$ cat src/rtl/sifh_fsm_pkg.sv
// Shared definitions for the sifh_fsm histogram controller.
// Holds parameter defaults, the controller state enum, the no-photon code and
// a helper for counter/index widths.
package sifh_fsm_pkg;

  localparam int unsigned NpDef       = 10;
  localparam int unsigned NbDef       = 5;
  localparam int unsigned PeakMaxDef  = 8;
  localparam int unsigned AcqNumDef   = 8;
  localparam int unsigned PixelNumDef = 4;

  // TDC code meaning "no photon detected" (all ones) at the default width.
  localparam logic [NpDef-1:0] NoPhotonCode = '1;

  typedef enum logic [1:0] {
    StAccum,
    StDrain,
    StStore,
    StClear
  } state_e;

  // Width needed to index n items; at least one bit.
  function automatic int unsigned idx_width(input int unsigned n);
    return (n > 1) ? $clog2(n) : 1;
  endfunction

endpackage

$ cat src/rtl/sifh_peak_tracker.sv
// Peak-bin tracker for one pixel histogram.
// Keeps the largest bin count seen so far and its bin; a later bin replaces the
// peak only on a strictly greater count, so ties keep the earlier bin.
// Ports:
//   clk_i      clock
//   rst_ni     synchronous active-low reset
//   clr_i      restart tracking for the next pixel
//   upd_i      a histogram update is presented this cycle
//   upd_bin_i  bin being updated
//   upd_cnt_i  new count of that bin
//   result_o   {peak bin, zeros}, or all ones when no photon was counted
module sifh_peak_tracker #(
  parameter int unsigned NP       = 10,
  parameter int unsigned NB       = 5,
  parameter int unsigned PEAK_MAX = 8
) (
  input  logic                clk_i,
  input  logic                rst_ni,
  input  logic                clr_i,
  input  logic                upd_i,
  input  logic [NB-1:0]       upd_bin_i,
  input  logic [PEAK_MAX-1:0] upd_cnt_i,
  output logic [NP-1:0]       result_o
);

  logic [PEAK_MAX-1:0] peak_cnt_q, peak_cnt_d;
  logic [NB-1:0]       peak_bin_q, peak_bin_d;
  logic                seen_q, seen_d;

  always_comb begin
    peak_cnt_d = peak_cnt_q;
    peak_bin_d = peak_bin_q;
    seen_d     = seen_q;
    if (clr_i) begin
      peak_cnt_d = '0;
      peak_bin_d = '1;
      seen_d     = 1'b0;
    end else if (upd_i) begin
      seen_d = 1'b1;
      if (upd_cnt_i > peak_cnt_q) begin
        peak_cnt_d = upd_cnt_i;
        peak_bin_d = upd_bin_i;
      end
    end
  end

  always_ff @(posedge clk_i) begin
    if (!rst_ni) begin
      peak_cnt_q <= '0;
      peak_bin_q <= '1;
      seen_q     <= 1'b0;
    end else begin
      peak_cnt_q <= peak_cnt_d;
      peak_bin_q <= peak_bin_d;
      seen_q     <= seen_d;
    end
  end

  assign result_o = seen_q ? {peak_bin_q, {(NP - NB){1'b0}}} : '1;

endmodule

$ cat src/rtl/sifh_fsm.sv
// Per-pixel histogram controller for the dTOF pipeline.
// Accepts TDC timestamps, performs read-modify-write of bin counts in an external
// dual-port RAM, tracks the peak bin and publishes one peak timestamp per pixel.
// Optional feature: define SIFH_SAT_EN to saturate bin counts (no write when full);
// otherwise counts wrap.
// Ports:
//   clk, res (sync active-low)   clock and reset
//   wrEn, data                   timestamp strobe and value (all ones = no photon)
//   counts                       RAM port-b read data, one cycle after the read
//   newCounts, waddr, wEnable,   RAM port-a write data/address/write enable,
//   writeFlag                    memory enable
//   raddr, rEnable (active-low), RAM port-b address/read enable/memory enable
//   readFlag
//   peakResult                   per-pixel peak timestamp array
module sifh_fsm
  import sifh_fsm_pkg::*;
#(
  parameter int unsigned NP                = NpDef,
  parameter int unsigned NB                = NbDef,
  parameter int unsigned PEAK_MAX          = PeakMaxDef,
  parameter int unsigned ACQ_NUM           = AcqNumDef,
  parameter int unsigned PIXEL_NUM_PER_RAM = PixelNumDef
) (
  input  logic                                  clk,
  input  logic                                  res,
  input  logic                                  wrEn,
  input  logic [NP-1:0]                         data,
  input  logic [PEAK_MAX-1:0]                   counts,
  output logic [PEAK_MAX-1:0]                   newCounts,
  output logic [NB-1:0]                         waddr,
  output logic [NB-1:0]                         raddr,
  output logic                                  wEnable,
  output logic                                  rEnable,
  output logic                                  writeFlag,
  output logic                                  readFlag,
  output logic [PIXEL_NUM_PER_RAM-1:0][NP-1:0] peakResult
);

  localparam int unsigned CntW = idx_width(ACQ_NUM);
  localparam int unsigned PixW = idx_width(PIXEL_NUM_PER_RAM);

  state_e          state_q, state_d;
  logic [CntW-1:0] smp_q, smp_d;
  logic [PixW-1:0] pix_q, pix_d;
  logic [NB-1:0]   clr_q, clr_d;
  logic            tracker_clr;

  // Stage 1: read issued. Stage 2: count returned, update written.
  logic                rd_q, upd_q;
  logic [NB-1:0]       rbin_q, ubin_q;
  // Previous-cycle update, forwarded over the RAM's read-during-write hazard.
  logic                fwd_q;
  logic [NB-1:0]       fbin_q;
  logic [PEAK_MAX-1:0] fcnt_q;

  logic [PIXEL_NUM_PER_RAM-1:0][NP-1:0] peak_res_q;
  logic [NP-1:0]       peak_res;

  logic                accept, photon, upd_wr;
  logic [PEAK_MAX-1:0] cnt_cur, cnt_new;

  assign accept  = wrEn && (state_q == StAccum);
  assign photon  = accept && !(&data);
  assign cnt_cur = (fwd_q && (fbin_q == ubin_q)) ? fcnt_q : counts;

`ifdef SIFH_SAT_EN
  assign cnt_new = (&cnt_cur) ? cnt_cur : cnt_cur + 1'b1;
  assign upd_wr  = upd_q && !(&cnt_cur);
`else
  assign cnt_new = cnt_cur + 1'b1;
  assign upd_wr  = upd_q;
`endif

  always_comb begin
    state_d     = state_q;
    smp_d       = smp_q;
    pix_d       = pix_q;
    clr_d       = clr_q;
    tracker_clr = 1'b0;
    unique case (state_q)
      StAccum: begin
        if (wrEn) begin
          if (smp_q == CntW'(ACQ_NUM - 1)) begin
            smp_d   = '0;
            state_d = StDrain;
          end else begin
            smp_d = smp_q + 1'b1;
          end
        end
      end
      // Stage 2 always finishes in the cycle after stage 1, so an empty stage 1
      // means the peak registers are final by the next cycle.
      StDrain: if (!rd_q) state_d = StStore;
      StStore: begin
        state_d = StClear;
        pix_d   = (pix_q == PixW'(PIXEL_NUM_PER_RAM - 1)) ? '0 : pix_q + 1'b1;
      end
      StClear: begin
        clr_d = clr_q + 1'b1;
        if (&clr_q) begin
          state_d     = StAccum;
          tracker_clr = 1'b1;
        end
      end
      default: state_d = StAccum;
    endcase
  end

  always_ff @(posedge clk) begin
    if (!res) begin
      state_q    <= StAccum;
      smp_q      <= '0;
      pix_q      <= '0;
      clr_q      <= '0;
      rd_q       <= 1'b0;
      rbin_q     <= '0;
      upd_q      <= 1'b0;
      ubin_q     <= '0;
      fwd_q      <= 1'b0;
      fbin_q     <= '0;
      fcnt_q     <= '0;
      peak_res_q <= '0;
    end else begin
      state_q <= state_d;
      smp_q   <= smp_d;
      pix_q   <= pix_d;
      clr_q   <= clr_d;
      rd_q    <= photon;
      if (photon) rbin_q <= data[NP-1 -: NB];
      upd_q   <= rd_q;
      if (rd_q) ubin_q <= rbin_q;
      fwd_q   <= upd_q;
      fbin_q  <= ubin_q;
      fcnt_q  <= cnt_new;
      if (state_q == StStore) peak_res_q[pix_q] <= peak_res;
    end
  end

  sifh_peak_tracker #(
    .NP       (NP),
    .NB       (NB),
    .PEAK_MAX (PEAK_MAX)
  ) u_peak (
    .clk_i     (clk),
    .rst_ni    (res),
    .clr_i     (tracker_clr),
    .upd_i     (upd_q),
    .upd_bin_i (ubin_q),
    .upd_cnt_i (cnt_new),
    .result_o  (peak_res)
  );

  assign raddr      = rbin_q;
  assign readFlag   = rd_q;
  assign rEnable    = ~rd_q;
  assign waddr      = (state_q == StClear) ? clr_q : ubin_q;
  assign wEnable    = (state_q == StClear) || upd_wr;
  assign writeFlag  = (state_q == StClear) || upd_wr;
  assign newCounts  = upd_q ? cnt_new : '0;
  assign peakResult = peak_res_q;

endmodule

$ cat config.mk
export PLATFORM = asap7
export DESIGN_NAME = sifh_fsm
export DESIGN_NICKNAME = d
export VERILOG_FILES = /design/src/rtl/sifh_fsm_pkg.sv /design/src/rtl/sifh_peak_tracker.sv /design/src/rtl/sifh_fsm.sv
export SDC_FILE = /design/constraint.sdc
export NUM_CORES = 1
export LEC_CHECK = 0
export ABC_AREA = 1
export BUFFER_PORTS_ARGS = -buffer_cell BUFx2_ASAP7_75t_R
export CAP_MARGIN = 20
export CORE_MARGIN = 3
export CORE_UTILIZATION = 62
export CORNER = TC
export DETAILED_ROUTE_END_ITERATION = 10
export GPL_ROUTABILITY_DRIVEN = 0
export PLACE_DENSITY = 0.86
export SYNTH_ARGS = -nofsm -noshare
export SYNTH_HDL_FRONTEND = slang
export SYNTH_SLANG_ARGS = --single-unit
$ cat constraint.sdc
# times in ps, capacitances in fF
create_clock -name clk -period 960 [get_ports clk]
set_input_delay 288 -clock clk [delete_from_list [all_inputs] [get_ports clk]]
set_output_delay 288 -clock clk [all_outputs]
set_load 0.5 [all_outputs]
$ cat asap7_excerpts/config.mk
# From asap7/config.mk (excerpt)
# The design's config.mk overrides what is set with ?=.
export DONT_USE_CELLS          = *x1p*_ASAP7* *xp*_ASAP7*
export DONT_USE_CELLS          += SDF* ICG*
export MIN_ROUTING_LAYER       ?= M2
export MIN_CLK_ROUTING_LAYER   ?= M4
export MAX_ROUTING_LAYER       ?= M7
$ cat asap7_excerpts/tech.lef
# From asap7/lef/asap7_tech_1x_201209.lef (excerpt)
LAYER M2
  TYPE ROUTING ;
  DIRECTION HORIZONTAL ;
  WIDTH 0.018 ;
  PITCH 0.045 0.036 ;
END M2
LAYER M3
  TYPE ROUTING ;
  DIRECTION VERTICAL ;
  PITCH 0.036 ;
  WIDTH 0.018 ;
END M3
LAYER M4
  TYPE ROUTING ;
  DIRECTION HORIZONTAL ;
  PITCH 0.048 ;
  WIDTH 0.024 ;
END M4
LAYER M5
  TYPE ROUTING ;
  DIRECTION VERTICAL ;
  PITCH 0.048 ;
  WIDTH 0.024 ;
END M5
LAYER M6
  TYPE ROUTING ;
  DIRECTION HORIZONTAL ;
  PITCH 0.064 ;
  WIDTH 0.032 ;
END M6
LAYER M7
  TYPE ROUTING ;
  DIRECTION VERTICAL ;
  PITCH 0.064 ;
  WIDTH 0.032 ;
  TYPE ROUTING ;
  DIRECTION VERTICAL ;
END M7
# From asap7/lef/asap7sc7p5t_28_R_1x_220121a.lef (excerpt)
SITE asap7sc7p5t
  CLASS CORE ;
  SIZE 0.054 BY 0.270 ;
END asap7sc7p5t
$ cat asap7_excerpts/setRC.tcl
# From asap7/setRC.tcl (excerpt)
# Resistance in kohm and capacitance in fF, per um of wire. Final timing uses extracted values instead.
set_layer_rc -layer M2 -resistance 4.62311E-02 -capacitance 1.84542E-01
set_layer_rc -layer M3 -resistance 3.63251E-02 -capacitance 1.53955E-01
set_layer_rc -layer M4 -resistance 2.03083E-02 -capacitance 1.89434E-01
set_layer_rc -layer M5 -resistance 1.93005E-02 -capacitance 1.71593E-01
set_layer_rc -layer M6 -resistance 1.18619E-02 -capacitance 1.76146E-01
set_layer_rc -layer M7 -resistance 1.25311E-02 -capacitance 1.47030E-01
set_wire_rc -signal -resistance 3.23151E-02 -capacitance 1.73323E-01
set_wire_rc -clock -resistance 5.13971E-02 -capacitance 1.44549E-01
$ cat asap7_excerpts/cells.lib
/* An excerpt, not the whole library; the values are those that the flow read. Cells: for some kinds
   of gate, the type with the most instances after synthesis (run 1). Some cells of the worst setup
   path after layout (run 1) are included. Delay tables are given for some arcs of that path, cut to
   the rows and columns near its slews and loads. Of an arc's conditions, only those that set its
   delay on the path are kept. All files have the units and conditions of the first. Other cells,
   attributes and tables are omitted. */
/* asap7/lib/NLDM/asap7sc7p5t_INVBUF_RVT_TT_nldm_220122.lib.gz */
library (asap7sc7p5t_INVBUF_RVT_TT_nldm_211120) {
  delay_model : table_lookup;
  capacitive_load_unit (1,ff);
  leakage_power_unit : "1pW";
  time_unit : "1ps";
  voltage_unit : "1V";
  nom_temperature : 25;
  nom_voltage : 0.7;
  operating_conditions (PVT_0P7V_25C) {
    process : 1;
    temperature : 25;
    voltage : 0.7;
  }
  lu_table_template (delay_template_7x7_x1) {
    variable_1 : input_net_transition;
    variable_2 : total_output_net_capacitance;
  }
  cell (BUFx2_ASAP7_75t_R) {
    area : 0.0729;
    pin (Y) {
      direction : output;
      function : "A";
      timing () {
        related_pin : "A";
        timing_sense : positive_unate;
        timing_type : combinational;
        cell_fall (delay_template_7x7_x1) {
          index_1 ("5, 10, 20, 40");
          index_2 ("1.44, 2.88");
          values ( \
            "18.469, 21.5177", \
            "20.1543, 23.2247", \
            "23.8343, 26.8191", \
            "30.2713, 33.4216" \
          );
        }
      }
    }
    pin (A) {
      direction : input;
      capacitance : 0.534279;
    }
  }
  cell (INVx1_ASAP7_75t_R) {
    area : 0.04374;
    leakage_power () {
      value : 51.1588;
    }
    pin (Y) {
      direction : output;
      function : "!A";
      timing () {
        related_pin : "A";
        timing_sense : negative_unate;
        timing_type : combinational;
        cell_rise (delay_template_7x7_x1) {
          index_1 ("10, 20");
          index_2 ("0.72, 1.44, 2.88");
          values ( \
            "8.69936, 11.6159, 17.3129", \
            "11.5932, 15.2686, 21.1646" \
          );
        }
      }
    }
    pin (A) {
      direction : input;
      capacitance : 0.619928;
    }
  }
}
/* asap7/lib/NLDM/asap7sc7p5t_OA_RVT_TT_nldm_211120.lib.gz */
library (asap7sc7p5t_OA_RVT_TT_nldm_211120) {
  lu_table_template (delay_template_7x7_x1) {
    variable_1 : input_net_transition;
    variable_2 : total_output_net_capacitance;
  }
  cell (OAI21x1_ASAP7_75t_R) {
    area : 0.11664;
    leakage_power () {
      value : 140.085;
    }
    pin (Y) {
      direction : output;
      function : "(!A1 * !A2) + (!B)";
      timing () {
        related_pin : "B";
        timing_sense : negative_unate;
        timing_type : combinational;
        when : "(!A1 * A2)";
        cell_fall (delay_template_7x7_x1) {
          index_1 ("10, 20, 40");
          index_2 ("0.72, 1.44, 2.88");
          values ( \
            "9.81541, 11.8825, 16.1018", \
            "12.418, 15.0063, 19.373", \
            "15.9785, 19.4435, 25.0625" \
          );
        }
      }
    }
    pin (A1) {
      direction : input;
      capacitance : 1.1124;
    }
    pin (A2) {
      direction : input;
      capacitance : 0.952497;
    }
    pin (B) {
      direction : input;
      capacitance : 1.25069;
    }
  }
}
/* asap7/lib/NLDM/asap7sc7p5t_SEQ_RVT_TT_nldm_220123.lib */
library (asap7sc7p5t_SEQ_RVT_TT_nldm_220123) {
  cell (DFFHQNx1_ASAP7_75t_R) {
    area : 0.2916;
    leakage_power () {
      value : 229.737;
    }
    pin (QN) {
      direction : output;
      function : "IQN";
    }
    pin (CLK) {
      direction : input;
      capacitance : 0.474736;
    }
    pin (D) {
      direction : input;
      capacitance : 0.558822;
    }
    ff (IQN,IQNN) {
      clocked_on : "CLK";
      next_state : "!D";
    }
  }
}
/* asap7/lib/NLDM/asap7sc7p5t_SIMPLE_RVT_TT_nldm_211120.lib.gz */
library (asap7sc7p5t_SIMPLE_RVT_TT_nldm_211120) {
  lu_table_template (delay_template_7x7_x1) {
    variable_1 : input_net_transition;
    variable_2 : total_output_net_capacitance;
  }
  cell (NAND3x2_ASAP7_75t_R) {
    area : 0.2916;
    pin (Y) {
      direction : output;
      function : "(!A) + (!B) + (!C)";
      timing () {
        related_pin : "A";
        timing_sense : negative_unate;
        timing_type : combinational;
        cell_rise (delay_template_7x7_x1) {
          index_1 ("10, 20, 40");
          index_2 ("1.44, 2.88, 5.76");
          values ( \
            "11.6855, 14.8976, 20.9829", \
            "15.0663, 18.3944, 24.4955", \
            "19.9792, 24.3837, 31.6093" \
          );
        }
      }
    }
    pin (A) {
      direction : input;
      capacitance : 2.64384;
    }
    pin (B) {
      direction : input;
      capacitance : 2.58437;
    }
    pin (C) {
      direction : input;
      capacitance : 2.38467;
    }
  }
  cell (NOR2x1_ASAP7_75t_R) {
    area : 0.08748;
    leakage_power () {
      value : 82.0628;
    }
    pin (Y) {
      direction : output;
      function : "(!A * !B)";
      timing () {
        related_pin : "B";
        timing_sense : negative_unate;
        timing_type : combinational;
        cell_rise (delay_template_7x7_x1) {
          index_1 ("20, 40");
          index_2 ("1.44, 2.88");
          values ( \
            "15.8252, 21.623", \
            "20.4139, 27.8606" \
          );
        }
      }
    }
    pin (A) {
      direction : input;
      capacitance : 1.00136;
    }
    pin (B) {
      direction : input;
      capacitance : 1.01718;
    }
  }
  cell (NOR3x1_ASAP7_75t_R) {
    area : 0.16038;
    pin (Y) {
      direction : output;
      function : "(!A * !B * !C)";
      timing () {
        related_pin : "A";
        timing_sense : negative_unate;
        timing_type : combinational;
        cell_fall (delay_template_7x7_x1) {
          index_1 ("20, 40, 80");
          index_2 ("1.44, 2.88, 5.76");
          values ( \
            "16.1143, 21.1043, 30.5789", \
            "21.0426, 27.5127, 37.5618", \
            "27.9896, 36.6271, 50.0996" \
          );
        }
      }
    }
    pin (A) {
      direction : input;
      capacitance : 1.31584;
    }
    pin (B) {
      direction : input;
      capacitance : 1.27821;
    }
    pin (C) {
      direction : input;
      capacitance : 1.2352;
    }
  }
}
## Word level (Yosys, flattened, before mapping)

Cells that the tools add are included.

| operators by class | value |
|---|---|
| add/subtract/negate cells | 4 |
| equality and inequality tests | 10 |
| $lt $le $gt $ge | 3 |
| muxes and demuxes | 16 |
| bitwise logic cells | 2 |
| reductions and logical operators | 13 |

Operator list:

| operator | count |
|---|---|
| $bwmux 40 | 1 |
| $demux 10 s2 | 1 |
| $mux 10 | 2 |
| $mux 8 | 2 |
| $mux 2 | 5 |
| $reduce_and 10->1 | 1 |
| $add 8x1->8 const B | 1 |
| $gt 8x8->1 | 1 |
| $pmux 2 s4 | 1 |
| $eq 2x2->1 const B | 3 |
| $ne 2x2->1 const B | 3 |
| $add 5x1->5 const B | 1 |
| $eq 5x5->1 | 1 |
| $mux 5 | 1 |
| $reduce_and 5->1 | 1 |
| $logic_and 1x1->1 | 4 |
| $reduce_and 2->1 | 2 |
| $reduce_and 4->1 | 1 |
| $add 3x1->3 const B | 1 |
| $eq 3x3->1 const B | 1 |
| $lt 2x3->1 const B | 1 |
| $mux 3 | 1 |
| $add 2x1->2 const B | 1 |
| $eq 2x1->1 const B | 1 |
| other kinds (8) | 10 |

| word-level totals | value |
|---|---|
| bits in registers | 92 |
| output and inout bits | 62 |
| word-level logic and storage cells | 66 |
| input bits | 21 |

## Logic depth before layout (Yosys ltp)

Gate-level depths: netlist (run 1).

| depth | value |
|---|---|
| depth in word-level cells | 6 |
| gate-level depth with buffers | 18 |
| mapped depth without buffers | 17 |

## By module

From an unflattened synthesis (run 1), not the netlist that was laid out.

| unflattened totals | value |
|---|---|
| cell total of the unflattened synthesis | 596 |
| area total of the unflattened synthesis | 74.475 µm² |

By module, submodules not included:

| module | sequential area each (µm²) | cells an instance | area each (µm²) | instances |
|---|---|---|---|---|
| sifh_fsm | 22.745 | 455 | 56.439 | 1 |
| sifh_peak_tracker | 4.082 | 141 | 18.035 | 1 |

## Least setup slack after synthesis (run 1)

Ideal clock, no wire load.

| timing path | value |
|---|---|
| path kind | input to output |
| start point | input port counts[0] |
| end point | output port newCounts[7] |
| path buffers | 0 |
| stages on the path | 8 |
| data arrival time | 434.5 ps |
| data required time | 672.0 ps |
| setup slack | 237.5 ps |
| path through | INVx1 -> OAI21x1 -> OAI21x1 -> NOR2x2 -> NAND3x2 -> NOR3x1 -> NOR2x1 -> NOR2x1 |

| between the ends | value |
|---|---|
| word-level cells in the longest chain between the ends | 3 |

RTL lines:

| element | RTL line | text |
|---|---|---|
| from (decl) | sifh_fsm.sv:28 | `input logic [PEAK_MAX-1:0] counts,` |
| $mux 8 | sifh_fsm.sv:64 | `assign cnt_cur = (fwd_q && (fbin_q == ubin_q)) ? fcnt_q : counts;` |
| $add 8x1->8 | sifh_fsm.sv:70 | `assign cnt_new = cnt_cur + 1'b1;` |
| $mux 8 | sifh_fsm.sv:159 | `assign newCounts = upd_q ? cnt_new : '0;` |
| to (decl) | sifh_fsm.sv:29 | `output logic [PEAK_MAX-1:0] newCounts,` |

No other way between the ends.

## Worst setup path in the final report (run 1)

Same ends and word-level chain as after synthesis.

## Cells and area after synthesis (run 1), for the excerpt's cell types

Instances and area:

| library cell | count | total area (µm²) |
|---|---|---|
| INVx1 | 89 | 3.893 |
| DFFHQNx1 | 76 | 22.162 |
| NOR2x1 | 46 | 4.024 |
| OAI21x1 | 43 | 5.016 |
| BUFx2 | 26 | 1.895 |
| NOR3x1 | 3 | 0.481 |
| NAND3x2 | 1 | 0.292 |
| other types (29) | 224 | 25.909 |
| total | 508 | 63.671 |

## Slew, load and delay along the final worst setup path (run 1)

With extracted wires. A load is pins plus wire; the timer also models wire resistance, so a delay can differ from the table's value at that load.

| start of the path | value |
|---|---|
| path kind | input to output |
| arrival at the input port | 288.0 ps |

Arc by arc:

| library cell | pins | edges | wire delay to the input (ps) | slew at the input (ps) | fanout | load (fF) | arc delay (ps) | output arrival (ps) |
|---|---|---|---|---|---|---|---|---|
| BUFx2 | A -> Y | fall -> fall | 0.1 | 0.2 | 2 | 2.20 | 18.4 | 306.5 |
| INVx1 | A -> Y | fall -> rise | 0.1 | 12.3 | 1 | 1.33 | 11.9 | 318.6 |
| OAI21x1 | B -> Y | rise -> fall | 0.1 | 15.3 | 1 | 1.32 | 13.1 | 331.7 |
| OAI21x1 | B -> Y | fall -> rise | 0.1 | 21.3 | 3 | 4.49 | 19.5 | 351.3 |
| NOR2x2 | A -> Y | rise -> fall | 0.2 | 48.7 | 3 | 5.04 | 28.1 | 379.6 |
| NAND3x2 | A -> Y | fall -> rise | 0.8 | 31.4 | 4 | 4.91 | 26.4 | 406.8 |
| NOR3x1 | A -> Y | rise -> fall | 0.5 | 37.3 | 3 | 3.18 | 27.6 | 434.8 |
| NOR2x1 | B -> Y | fall -> rise | 0.2 | 36.5 | 2 | 2.19 | 23.3 | 458.3 |
| NOR2x1 | B -> Y | rise -> fall | 0.2 | 29.6 | 1 | 0.58 | 12.7 | 471.1 |
| BUFx2 | A -> Y | fall -> fall | 0.0 | 27.4 | 1 | 0.79 | 24.8 | 496.0 |

| end of the path | value |
|---|---|
| data arrival time | 496.1 ps |
| data required time | 672.0 ps |
| setup slack | 175.9 ps |

==> metrics, run 1 <==
first-pass GRT wire length 1930 um; Peak supply drop 0.00108 V; M3 Wirelength 630 um; Post CTS Setup Buffer Count 0; Synth Cell Area 63.7 um^2; CTS tree built; Fmax achieved 1280 MHz; crit start category input port; final setup fails 0; H-Tree Level Count 3; total CTS buffers 9; Hold Path End smp_q[1]; Tightest Pin Transition 214 ps; worst reg2reg path startpoint ubin_q[3]; DRC 0; Hold Crit Start smp_q[1]; DRT Wirelength 1240 um; Placeable Area 98.2 um^2; commonest cells after routing, fill and taps aside BUFx2, INVx1, DFFHQNx1; Nets 588; Area Overhead vs Synth 10.3%; clk sinks 76; CP max stage delay 28 ps; area leader, netlist DFFHQNx1; Worst Setup End Kind output pin; final worst slack 176 ps; synth warn 1; fin crit period 784 ps; #FFs+latches synth 76; Die H 16.1 um; post-DR wirelength/cell 1.93 um; status completed; top post-synthesis cells by area DFFHQNx1, OAI21x1, NOR2x1; Slew Viols, Final 0; Root Buffer BUFx2; cell family with most CP delay simple AND/OR/NAND/NOR gates; M3 Usage GRT 11.6%; worst reg-to-reg setup slack 406 ps; GRT Max-Usage Layer M3; slew margin rel. 33.2%; largest net degree at the start of global routing 39; Worst Clk Skew 6.75 ps; number of vias per cell 6.62; hold-fix buffers at CTS 0; Synth Area per Inst 0.125 um^2; HP Class reg2reg; Max-cap violations 0; cell depth of the worst flop-to-flop path 15; Seq/Total Area, Yosys 34.8%; clock slew at reported path FFs 38 ps; initial drt markers 132; global-route usage over all layers 5.68%; DIE AREA 260 um^2; Pwr Density 3050 nW/um^2; Mapped Cells 508; share of layout cells above drive strength 1 32.2%; total global routing overflow 0; synth unique cells 36; cells along the critical path BUFx2, INVx1, OAI21x1, OAI21x1, NOR2x2, NAND3x2, NOR3x1, NOR2x1, NOR2x1, BUFx2; Setup WS pre-CTS 176 ps; die extent in x 16.1 um; M4 wire len 154 um; Hold Vio Cnt, Final 0; worst setup path class in2out; CTS Buffer Depth 2; TNS Setup 0 ps; dpl hpwl 999 um; Pre-Repair DR Iteration Count 4; fin crit share 81.7%; routed length on M2 413 um; Rows 36; Resize count post-CTS 0; Starting Density 64.9%; grt M2 use 10.6%; Worst Path Required 672 ps; RSZ-0062 raised after global routing no; n_diodes 0; WP data arrival 496 ps; Worst Hold Depth 2; critical path's slowest cell NOR2x2; commonest non-fill, non-tap cell in the layout BUFx2; vias in the first global route 3,988; IO Pins 83; critical-path maximum fanout 4; Routed Antenna Nets 0; M4 Use GR 3.84%; Clock Latency Late Sink 68 ps; area share of the largest cell type after synthesis 34.8%; number of port buffers 82; WP buf/inv 3; Mapped Nets 529; r2r endpoint u_peak.peak_bin_q[1]; leak pwr 61.6 nW; via count 4,266
sequential cells by signal, summed over array words and instances (netlist names):
| name | flops |
|---|---|
| u_peak.peak_bin_q | 5 |
| smp_q | 3 |
| upd_q | 1 |
| clr_q | 5 |
| u_peak.peak_cnt_q | 8 |
| raddr | 5 |
| fcnt_q | 8 |
| fbin_q | 5 |
| u_peak.seen_q | 1 |
| ubin_q | 5 |
| state_q | 2 |
| readFlag | 1 |
| peakResult | 24 |
| pix_q | 2 |
| fwd_q | 1 |
metal layers:
layer / share of wire (%) / up-vias
M1: - / 1724
M2: 33 / 2240
M3: 51 / 238
M4: 12 / 64
M5: 3.4 / 0
M6: 0 / 0
M7: 0 / -
kinds of logic after synthesis:
kind of cell,Yosys count,share of synthesized area [%]
compound gates,117,20.8
flops,76,34.8
buf+inv,131,12.5
fa+ha+maj,1,0.206
xor+xnor,13,3.39
simple gates,170,28.2
worst min-delay path, delay by kind of cell, from the launching register on:
kind / cells / cell delay, ps
simple gates: 2 / 24
flops: 1 / 60
Yosys cell counts (all sizes together):
library cell	n
XOR2	11
AND4	2
OR2	2
AND3	16
OAI21	43
NOR3	4
OA21	14
AOI21	18
NAND2	37
OA211	25
BUF	34
OR3	25
OA22	5
DFFHQN	76
INV	97
XNOR2	2
AND2	8
MAJ	1
AO21	12
NOR2	51
NAND3	25
report_power, final:
group	leakage, nW	internal [mW]	switching [mW]
combinational	42.2	0.0156	0.0265
clock	2.60	0.0351	0.0341
sequential	16.8	0.0985	0.00444
how the worst max path moves through the flow:
stage	endpoint	start	depth (start not counted)
after floorplan	newCounts[7]	counts[0]	8
after global placement	newCounts[7]	counts[0]	10
after detailed placement	newCounts[7]	counts[0]	10
after CTS	newCounts[7]	counts[0]	10
after global routing	newCounts[7]	counts[0]	10
final	newCounts[7]	counts[0]	10
per-stage QoR:
step | hold WS, ps | util, % | power (mW) | std cells | area (um^2)
4_1_cts | 63.5 | 71.5 | 0.215 | 644 | 70.2
3_5_place_dp | 65.0 | 69.5 | 0.149 | 628 | 68.2
5_1_grt | 66.2 | 71.5 | 0.220 | 644 | 70.2
2_1_floorplan | 62.9 | - | 0.146 | 508 | 63.7
6_report | 63.6 | 71.5 | 0.214 | 644 | 70.2
3_3_place_gp | 64.7 | 69.5 | 0.149 | 628 | 68.2
cell type report:
cell class	count	area [um^2]
clock buffers	14	1.78
clock inverters	2	0.219
fillers	520	27.9
inverters	97	4.46
multi-input cells	301	33.5
flip-flops and latches	76	22.2
well taps	72	2.10
repair buffers	82	5.98
(Power assumes the default switching activity.)
==> run 2: changes to the inputs <==
--- a/config.mk
+++ b/config.mk
@@ -5,15 +5,15 @@
 export SDC_FILE = /design/constraint.sdc
 export NUM_CORES = 1
 export LEC_CHECK = 0
-export ABC_AREA = 1
+export ABC_AREA = 0
 export BUFFER_PORTS_ARGS = -buffer_cell BUFx2_ASAP7_75t_R
 export CAP_MARGIN = 20
 export CORE_MARGIN = 3
-export CORE_UTILIZATION = 62
+export CORE_UTILIZATION = 56
 export CORNER = TC
 export DETAILED_ROUTE_END_ITERATION = 10
 export GPL_ROUTABILITY_DRIVEN = 0
-export PLACE_DENSITY = 0.86
+export PLACE_DENSITY = 0.79
 export SYNTH_ARGS = -nofsm -noshare
 export SYNTH_HDL_FRONTEND = slang
 export SYNTH_SLANG_ARGS = --single-unit
==> constraint.sdc (replaced) <==
# times in ps, capacitances in fF
create_clock -name clk -period 820 [get_ports clk]
set_input_delay 246 -clock clk [delete_from_list [all_inputs] [get_ports clk]]
set_output_delay 246 -clock clk [all_outputs]
set_load 0.5 [all_outputs]
==> run 2 against run 1 <==
  * Count of clock-buffer cells in the layout is 2 lower
  * Design area is 8.6% lower
  * Die area is 0.35% lower
  * Highest routed layer unchanged
==> metrics, run 2 <==
r2r endpoint u_peak.peak_cnt_q[0]; total CTS buffers 9; total global routing overflow 0; async set-reset flop share out of synthesis 0%; synth unique cells 36; Peak supply drop 0.00115 V; Worst Path Required 574 ps; final setup fails 0; largest net degree at the start of global routing 61; slew margin rel. 42.6%; Mapped Cells 453; max reg flops 24; worst setup path class in2out; Fill cells 500; cell depth of the worst flop-to-flop path 12; DRT Wirelength 1220 um; crit start category input port; most used cell, CP BUFx2; Synth Cell Area 57.2 um^2; synth warn 1; CTS tree built; initial drt markers 147; Hold Path End smp_q[1]; fin crit period 726 ps; Fmax achieved 1380 MHz; TNS Setup 0 ps; DRC 0; overall power 216 uW; #FFs+latches synth 76; number of vias per cell 6.89; most common cell in the netlist DFFHQNx1; Slew Viols, Final 0; dpl hpwl 944 um; Pre-Repair DR Iteration Count 4; Root Buffer BUFx2; area share of the largest cell type after synthesis 38.8%; Nets 533; Rows 36; share of layout cells above drive strength 1 41.8%; Routed Antenna Nets 0; Tightest Pin Transition 184 ps; Worst Hold Depth 2; Worst Setup SP counts[3]; number of port buffers 82; H-Tree Level Count 3; critical path's slowest cell OA31x2; die extent in x 16.1 um; CTS Buffer Depth 2; Die H 16.1 um; Starting Density 58.6%; Worst Setup End Kind output pin; worst reg2reg path startpoint ubin_q[0]; hold-fix buffers at CTS 0; RSZ-0062 raised after global routing no; leak pwr 59.8 nW; IO Pins 83; fin crit share 88.6%; Clock Latency Late Sink 66 ps; Area Overhead vs Synth 12.2%; CP max stage delay 32 ps; Post CTS Setup Buffer Count 0; cells along the critical path BUFx2, AND4x1, OA31x2, AO21x2, AND3x1, XOR2x2, OA21x2, AND2x2, BUFx2; WP data arrival 480 ps; WP buf/inv 2; Pwr Density 3360 nW/um^2; Mapped Nets 474; commonest non-fill, non-tap cell in the layout BUFx2; Placeable Area 97.6 um^2; Resize count post-CTS 0; clock slew at reported path FFs 37 ps; via count 4,059; Synth Area per Inst 0.126 um^2; commonest cells in the netlist DFFHQNx1, INVx1, NAND2x1; Hold Crit Start smp_q[1]; clk sinks 76; worst reg-to-reg setup slack 250 ps; DIE AREA 259 um^2; cell family with most CP delay compound AO/OA/AOI/OAI gates; post-DR wirelength/cell 2.06 um; vias in the first global route 3,785; Worst Clk Skew 6.64 ps; commonest cells after routing, fill and taps aside BUFx2, DFFHQNx1, INVx1; first-pass GRT wire length 1900 um; Max-cap violations 0; Post-synth top flop DFFHQNx1; n_diodes 0; top post-synthesis cells by area DFFHQNx1, NAND2x1, OA211x2; HP Class reg2reg; Seq/Total Area, Yosys 38.8%; critical-path maximum fanout 7; area leader, netlist DFFHQNx1; status completed; global-route usage over all layers 5.57%; Hold Vio Cnt, Final 0
[run 2: cell types whose count changed in the layout (fill, tap and decap cells not counted), sizes merged, moves of 9 or more]
cell | previous run | this run
OR4 | 0 | 9
INV | 99 | 64
OAI21 | 43 | 2
OR3 | 25 | 9
NOR2 | 51 | 17
OA211 | 25 | 38
AO21 | 12 | 32
NAND2 | 37 | 52
NAND3 | 25 | 0
AOI21 | 18 | 8
AND2 | 8 | 30
[run 2: how the worst max path moves through the flow]
| stage | cells after the start | slack, ps | to |
|---|---|---|---|
| after floorplan | 7 | 138 | newCounts[7] |
| after global placement | 9 | 95 | newCounts[7] |
| after detailed placement | 9 | 94 | newCounts[7] |
| after CTS | 9 | 94 | newCounts[7] |
| after global routing | 9 | 88 | newCounts[7] |
| final | 9 | 94 | newCounts[7] |
[run 2: per-layer routing]
metal	share of wire, %	routed length (um)	global-route usage, %
M7	0	0	0
M2	35	422	10.6
M5	4.2	51	1.86
M4	12	150	3.38
M3	49	591	11.3
M6	0	0	0
[run 2: cell families after synthesis]
| group | count (synthesis) | synth area share [%] |
|---|---|---|
| simple gates | 155 | 24.4 |
| compound gates | 115 | 23.9 |
| buf+inv | 95 | 9.59 |
| flops | 76 | 38.8 |
| xor+xnor | 12 | 3.42 |
[run 2: worst min-delay path: cells and delay by family (launching register included)]
kind,cells,cell delay [ps]
DFF,1,61
AOI/OAI and AO/OA,1,10
and+or+nand+nor,1,17
[run 2: per-stage QoR]
stage | area [um^2] | hold WS, ps | std cells | util [%] | setup WS, ps
finish | 64.2 | 66.9 | 589 | 65.7 | 93.8
global route | 64.2 | 69.8 | 589 | 65.7 | 87.9
CTS | 64.2 | 67.6 | 589 | 65.7 | 93.7
detailed placement | 62.5 | 69.2 | 573 | 64.0 | 94.3
global placement | 62.5 | 67.9 | 573 | 64.0 | 94.9
floorplan | 57.2 | 66.6 | 453 | - | 138
[run 2: cell type report]
class	instances	area, um^2	share of cell area (%)
inverter	60	2.62	4.09
sequential	76	22.2	34.5
clock buffer	12	1.33	2.07
tap	72	2.10	3.27
multi-input combinational	282	29.5	46.0
timing repair buffer	83	6.07	9.45
clock inverter	4	0.335	0.523
[run 2: power breakdown]
group,switching (mW),internal [mW]
Clock,0.0405,0.0298
Sequential,0.00393,0.113
Combinational,0.0144,0.0140
==> run 3: changes to the inputs <==
--- a/config.mk
+++ b/config.mk
@@ -9,11 +9,11 @@
 export BUFFER_PORTS_ARGS = -buffer_cell BUFx2_ASAP7_75t_R
 export CAP_MARGIN = 20
 export CORE_MARGIN = 3
-export CORE_UTILIZATION = 56
+export CORE_UTILIZATION = 61
 export CORNER = TC
 export DETAILED_ROUTE_END_ITERATION = 10
 export GPL_ROUTABILITY_DRIVEN = 0
-export PLACE_DENSITY = 0.79
+export PLACE_DENSITY = 0.85
 export SYNTH_ARGS = -nofsm -noshare
 export SYNTH_HDL_FRONTEND = slang
 export SYNTH_SLANG_ARGS = --single-unit
==> constraint.sdc (replaced) <==
# times in ps, capacitances in fF
create_clock -name clk -period 840 [get_ports clk]
set_input_delay 252 -clock clk [delete_from_list [all_inputs] [get_ports clk]]
set_output_delay 252 -clock clk [all_outputs]
set_load 0.5 [all_outputs]
==> run 3 against run 2 <==
  * Die area is 5.2% lower
  * Power increased by 0.46%
  * First-iteration DRC count down 18%
  * Count of clock-buffer cells in the layout did not move
  * Combinational power decreased by 2%
  * Worst setup slack better by 6.1 ps
  * Global-route usage is 0.37 points higher
  * Via count is 0.27% higher
  * Register-to-register slack lost 4 ps
  * Design area rose by 0.41%
  * Sequential share of layout area is 0.14 points lower
  * Largest cell class unchanged
==> metrics, run 3 (synthesized netlist as in run 2, its figures left out) <==
status completed; area of the multi-input gates 29.5 um^2; max reg flops 24; design area 64.4 um^2; Hold Vio Cnt, Final 0; initial drt markers 120; via count 4,070; Post CTS Setup Buffer Count 0; WP data arrival 488 ps; RSZ-0062 raised after global routing no; final setup fails 0; fin crit share 88.1%; Tightest Pin Transition 185 ps; crit start category input port; Fill cells 465; largest net degree at the start of global routing 61; M3 Wirelength 562 um; Die H 15.7 um; die extent in x 15.7 um; slew margin rel. 42.2%; clock slew at reported path FFs 43 ps; Fmax achieved 1350 MHz; Pre-Repair DR Iteration Count 4; FF/Latch Area 22.2 um^2; Max-cap violations 0; total CTS buffers 9; CTS tree built; commonest cells after routing, fill and taps aside BUFx2, DFFHQNx1, INVx1; Area Overhead vs Synth 12.6%; Pwr Density 3360 nW/um^2; Clock Latency Late Sink 67 ps; Hold Slack 67.5 ps; overall power 217 uW; number of vias per cell 6.96; IO Pins 83; Worst Path Required 588 ps; Worst Clk Skew 7.09 ps; dpl hpwl 961 um; Comb pwr share 12.8%; commonest non-fill, non-tap cell in the layout BUFx2; post-DR wirelength/cell 2.08 um; worst setup path class in2out; Net Sw Frac 27.6%; Root Buffer BUFx2; DIE AREA 246 um^2; Peak supply drop 0.00137 V; hold-fix buffers at CTS 0; n_diodes 0; M4 wire len 175 um; Sequential Power Share 52.7%; vias in the first global route 3,757; Routed Antenna Nets 0; share of layout cells above drive strength 1 41.8%; Slew Viols, Final 0; Worst Setup End Kind output pin; switching pwr 59.8 uW; total global routing overflow 0; H-Tree Level Count 3; clk sinks 76; CTS Buffer Depth 2; fin crit period 740 ps; Clock Power Share 34.5%; Final Util 73.0%; HP Class reg2reg; Starting Density 64.8%; routed length on M2 437 um; Rows 34; Placeable Area 88.2 um^2; global-route usage over all layers 5.94%; Resize count post-CTS 0; critical-path maximum fanout 7; Nets 533; leak pwr 60.2 nW; DRT Wirelength 1220 um; number of port buffers 82; Pint 157 uW; first-pass GRT wire length 1910 um; DRC 0; DP Area 62.4 um^2; TNS Setup 0 ps
==> run 3: routing by layer <==
layer / up-vias / share of wire (%) / track usage [%]
M1: 1630 / - / -
M2: 2146 / 36 / 12.6
M3: 245 / 46 / 11.1
M4: 47 / 14 / 3.53
M5: 2 / 3.5 / 1.79
M6: 0 / 0 / 0
M7: - / 0 / 0
==> run 3: worst max-delay path, stage by stage <==
cell    delay, ps
BUFx2          15
AND4x1         32
OA31x2         32
AO21x2         29
AND3x1         31
XOR2x2         31
OA21x2         27
AND2x2         20
BUFx2          19
==> run 3: final cells by class <==
| cell class | count | share of cell area, % |
|---|---|---|
| clock inverters | 4 | 0.973 |
| well taps | 68 | 3.08 |
| repair buffers | 83 | 9.42 |
| multi-input cells | 282 | 45.9 |
| clock buffers | 12 | 2.20 |
| inverters | 60 | 4.07 |
| flip-flops and latches | 76 | 34.4 |
==> run 3: worst paths after layout <==
check             from                    to  slack (ps)  cells past startpoint
max          counts[3]          newCounts[7]         100                      9
min reg2reg   clr_q[0]              clr_q[0]          68                      2
max reg2reg  ubin_q[0]  u_peak.peak_cnt_q[5]         246                     12
min           clr_q[0]              clr_q[0]          68                      2
==> run 3: power by group through the flow <==
stage	sequential (mW)	combinational (mW)	clock (mW)
floorplan	0.118	0.0239	0
global placement	0.119	0.0275	0
CTS	0.114	0.0279	0.0750
detailed placement	0.119	0.0278	0
global route	0.114	0.0294	0.0781
finish	0.114	0.0278	0.0747
==> run 3: metrics by stage <==
stage / cells / worst slack, ps
after floorplan: 453 / 146
after global placement: 569 / 103
after detailed placement: 569 / 100
after CTS: 585 / 100
after global routing: 585 / 94.2
final: 585 / 99.9
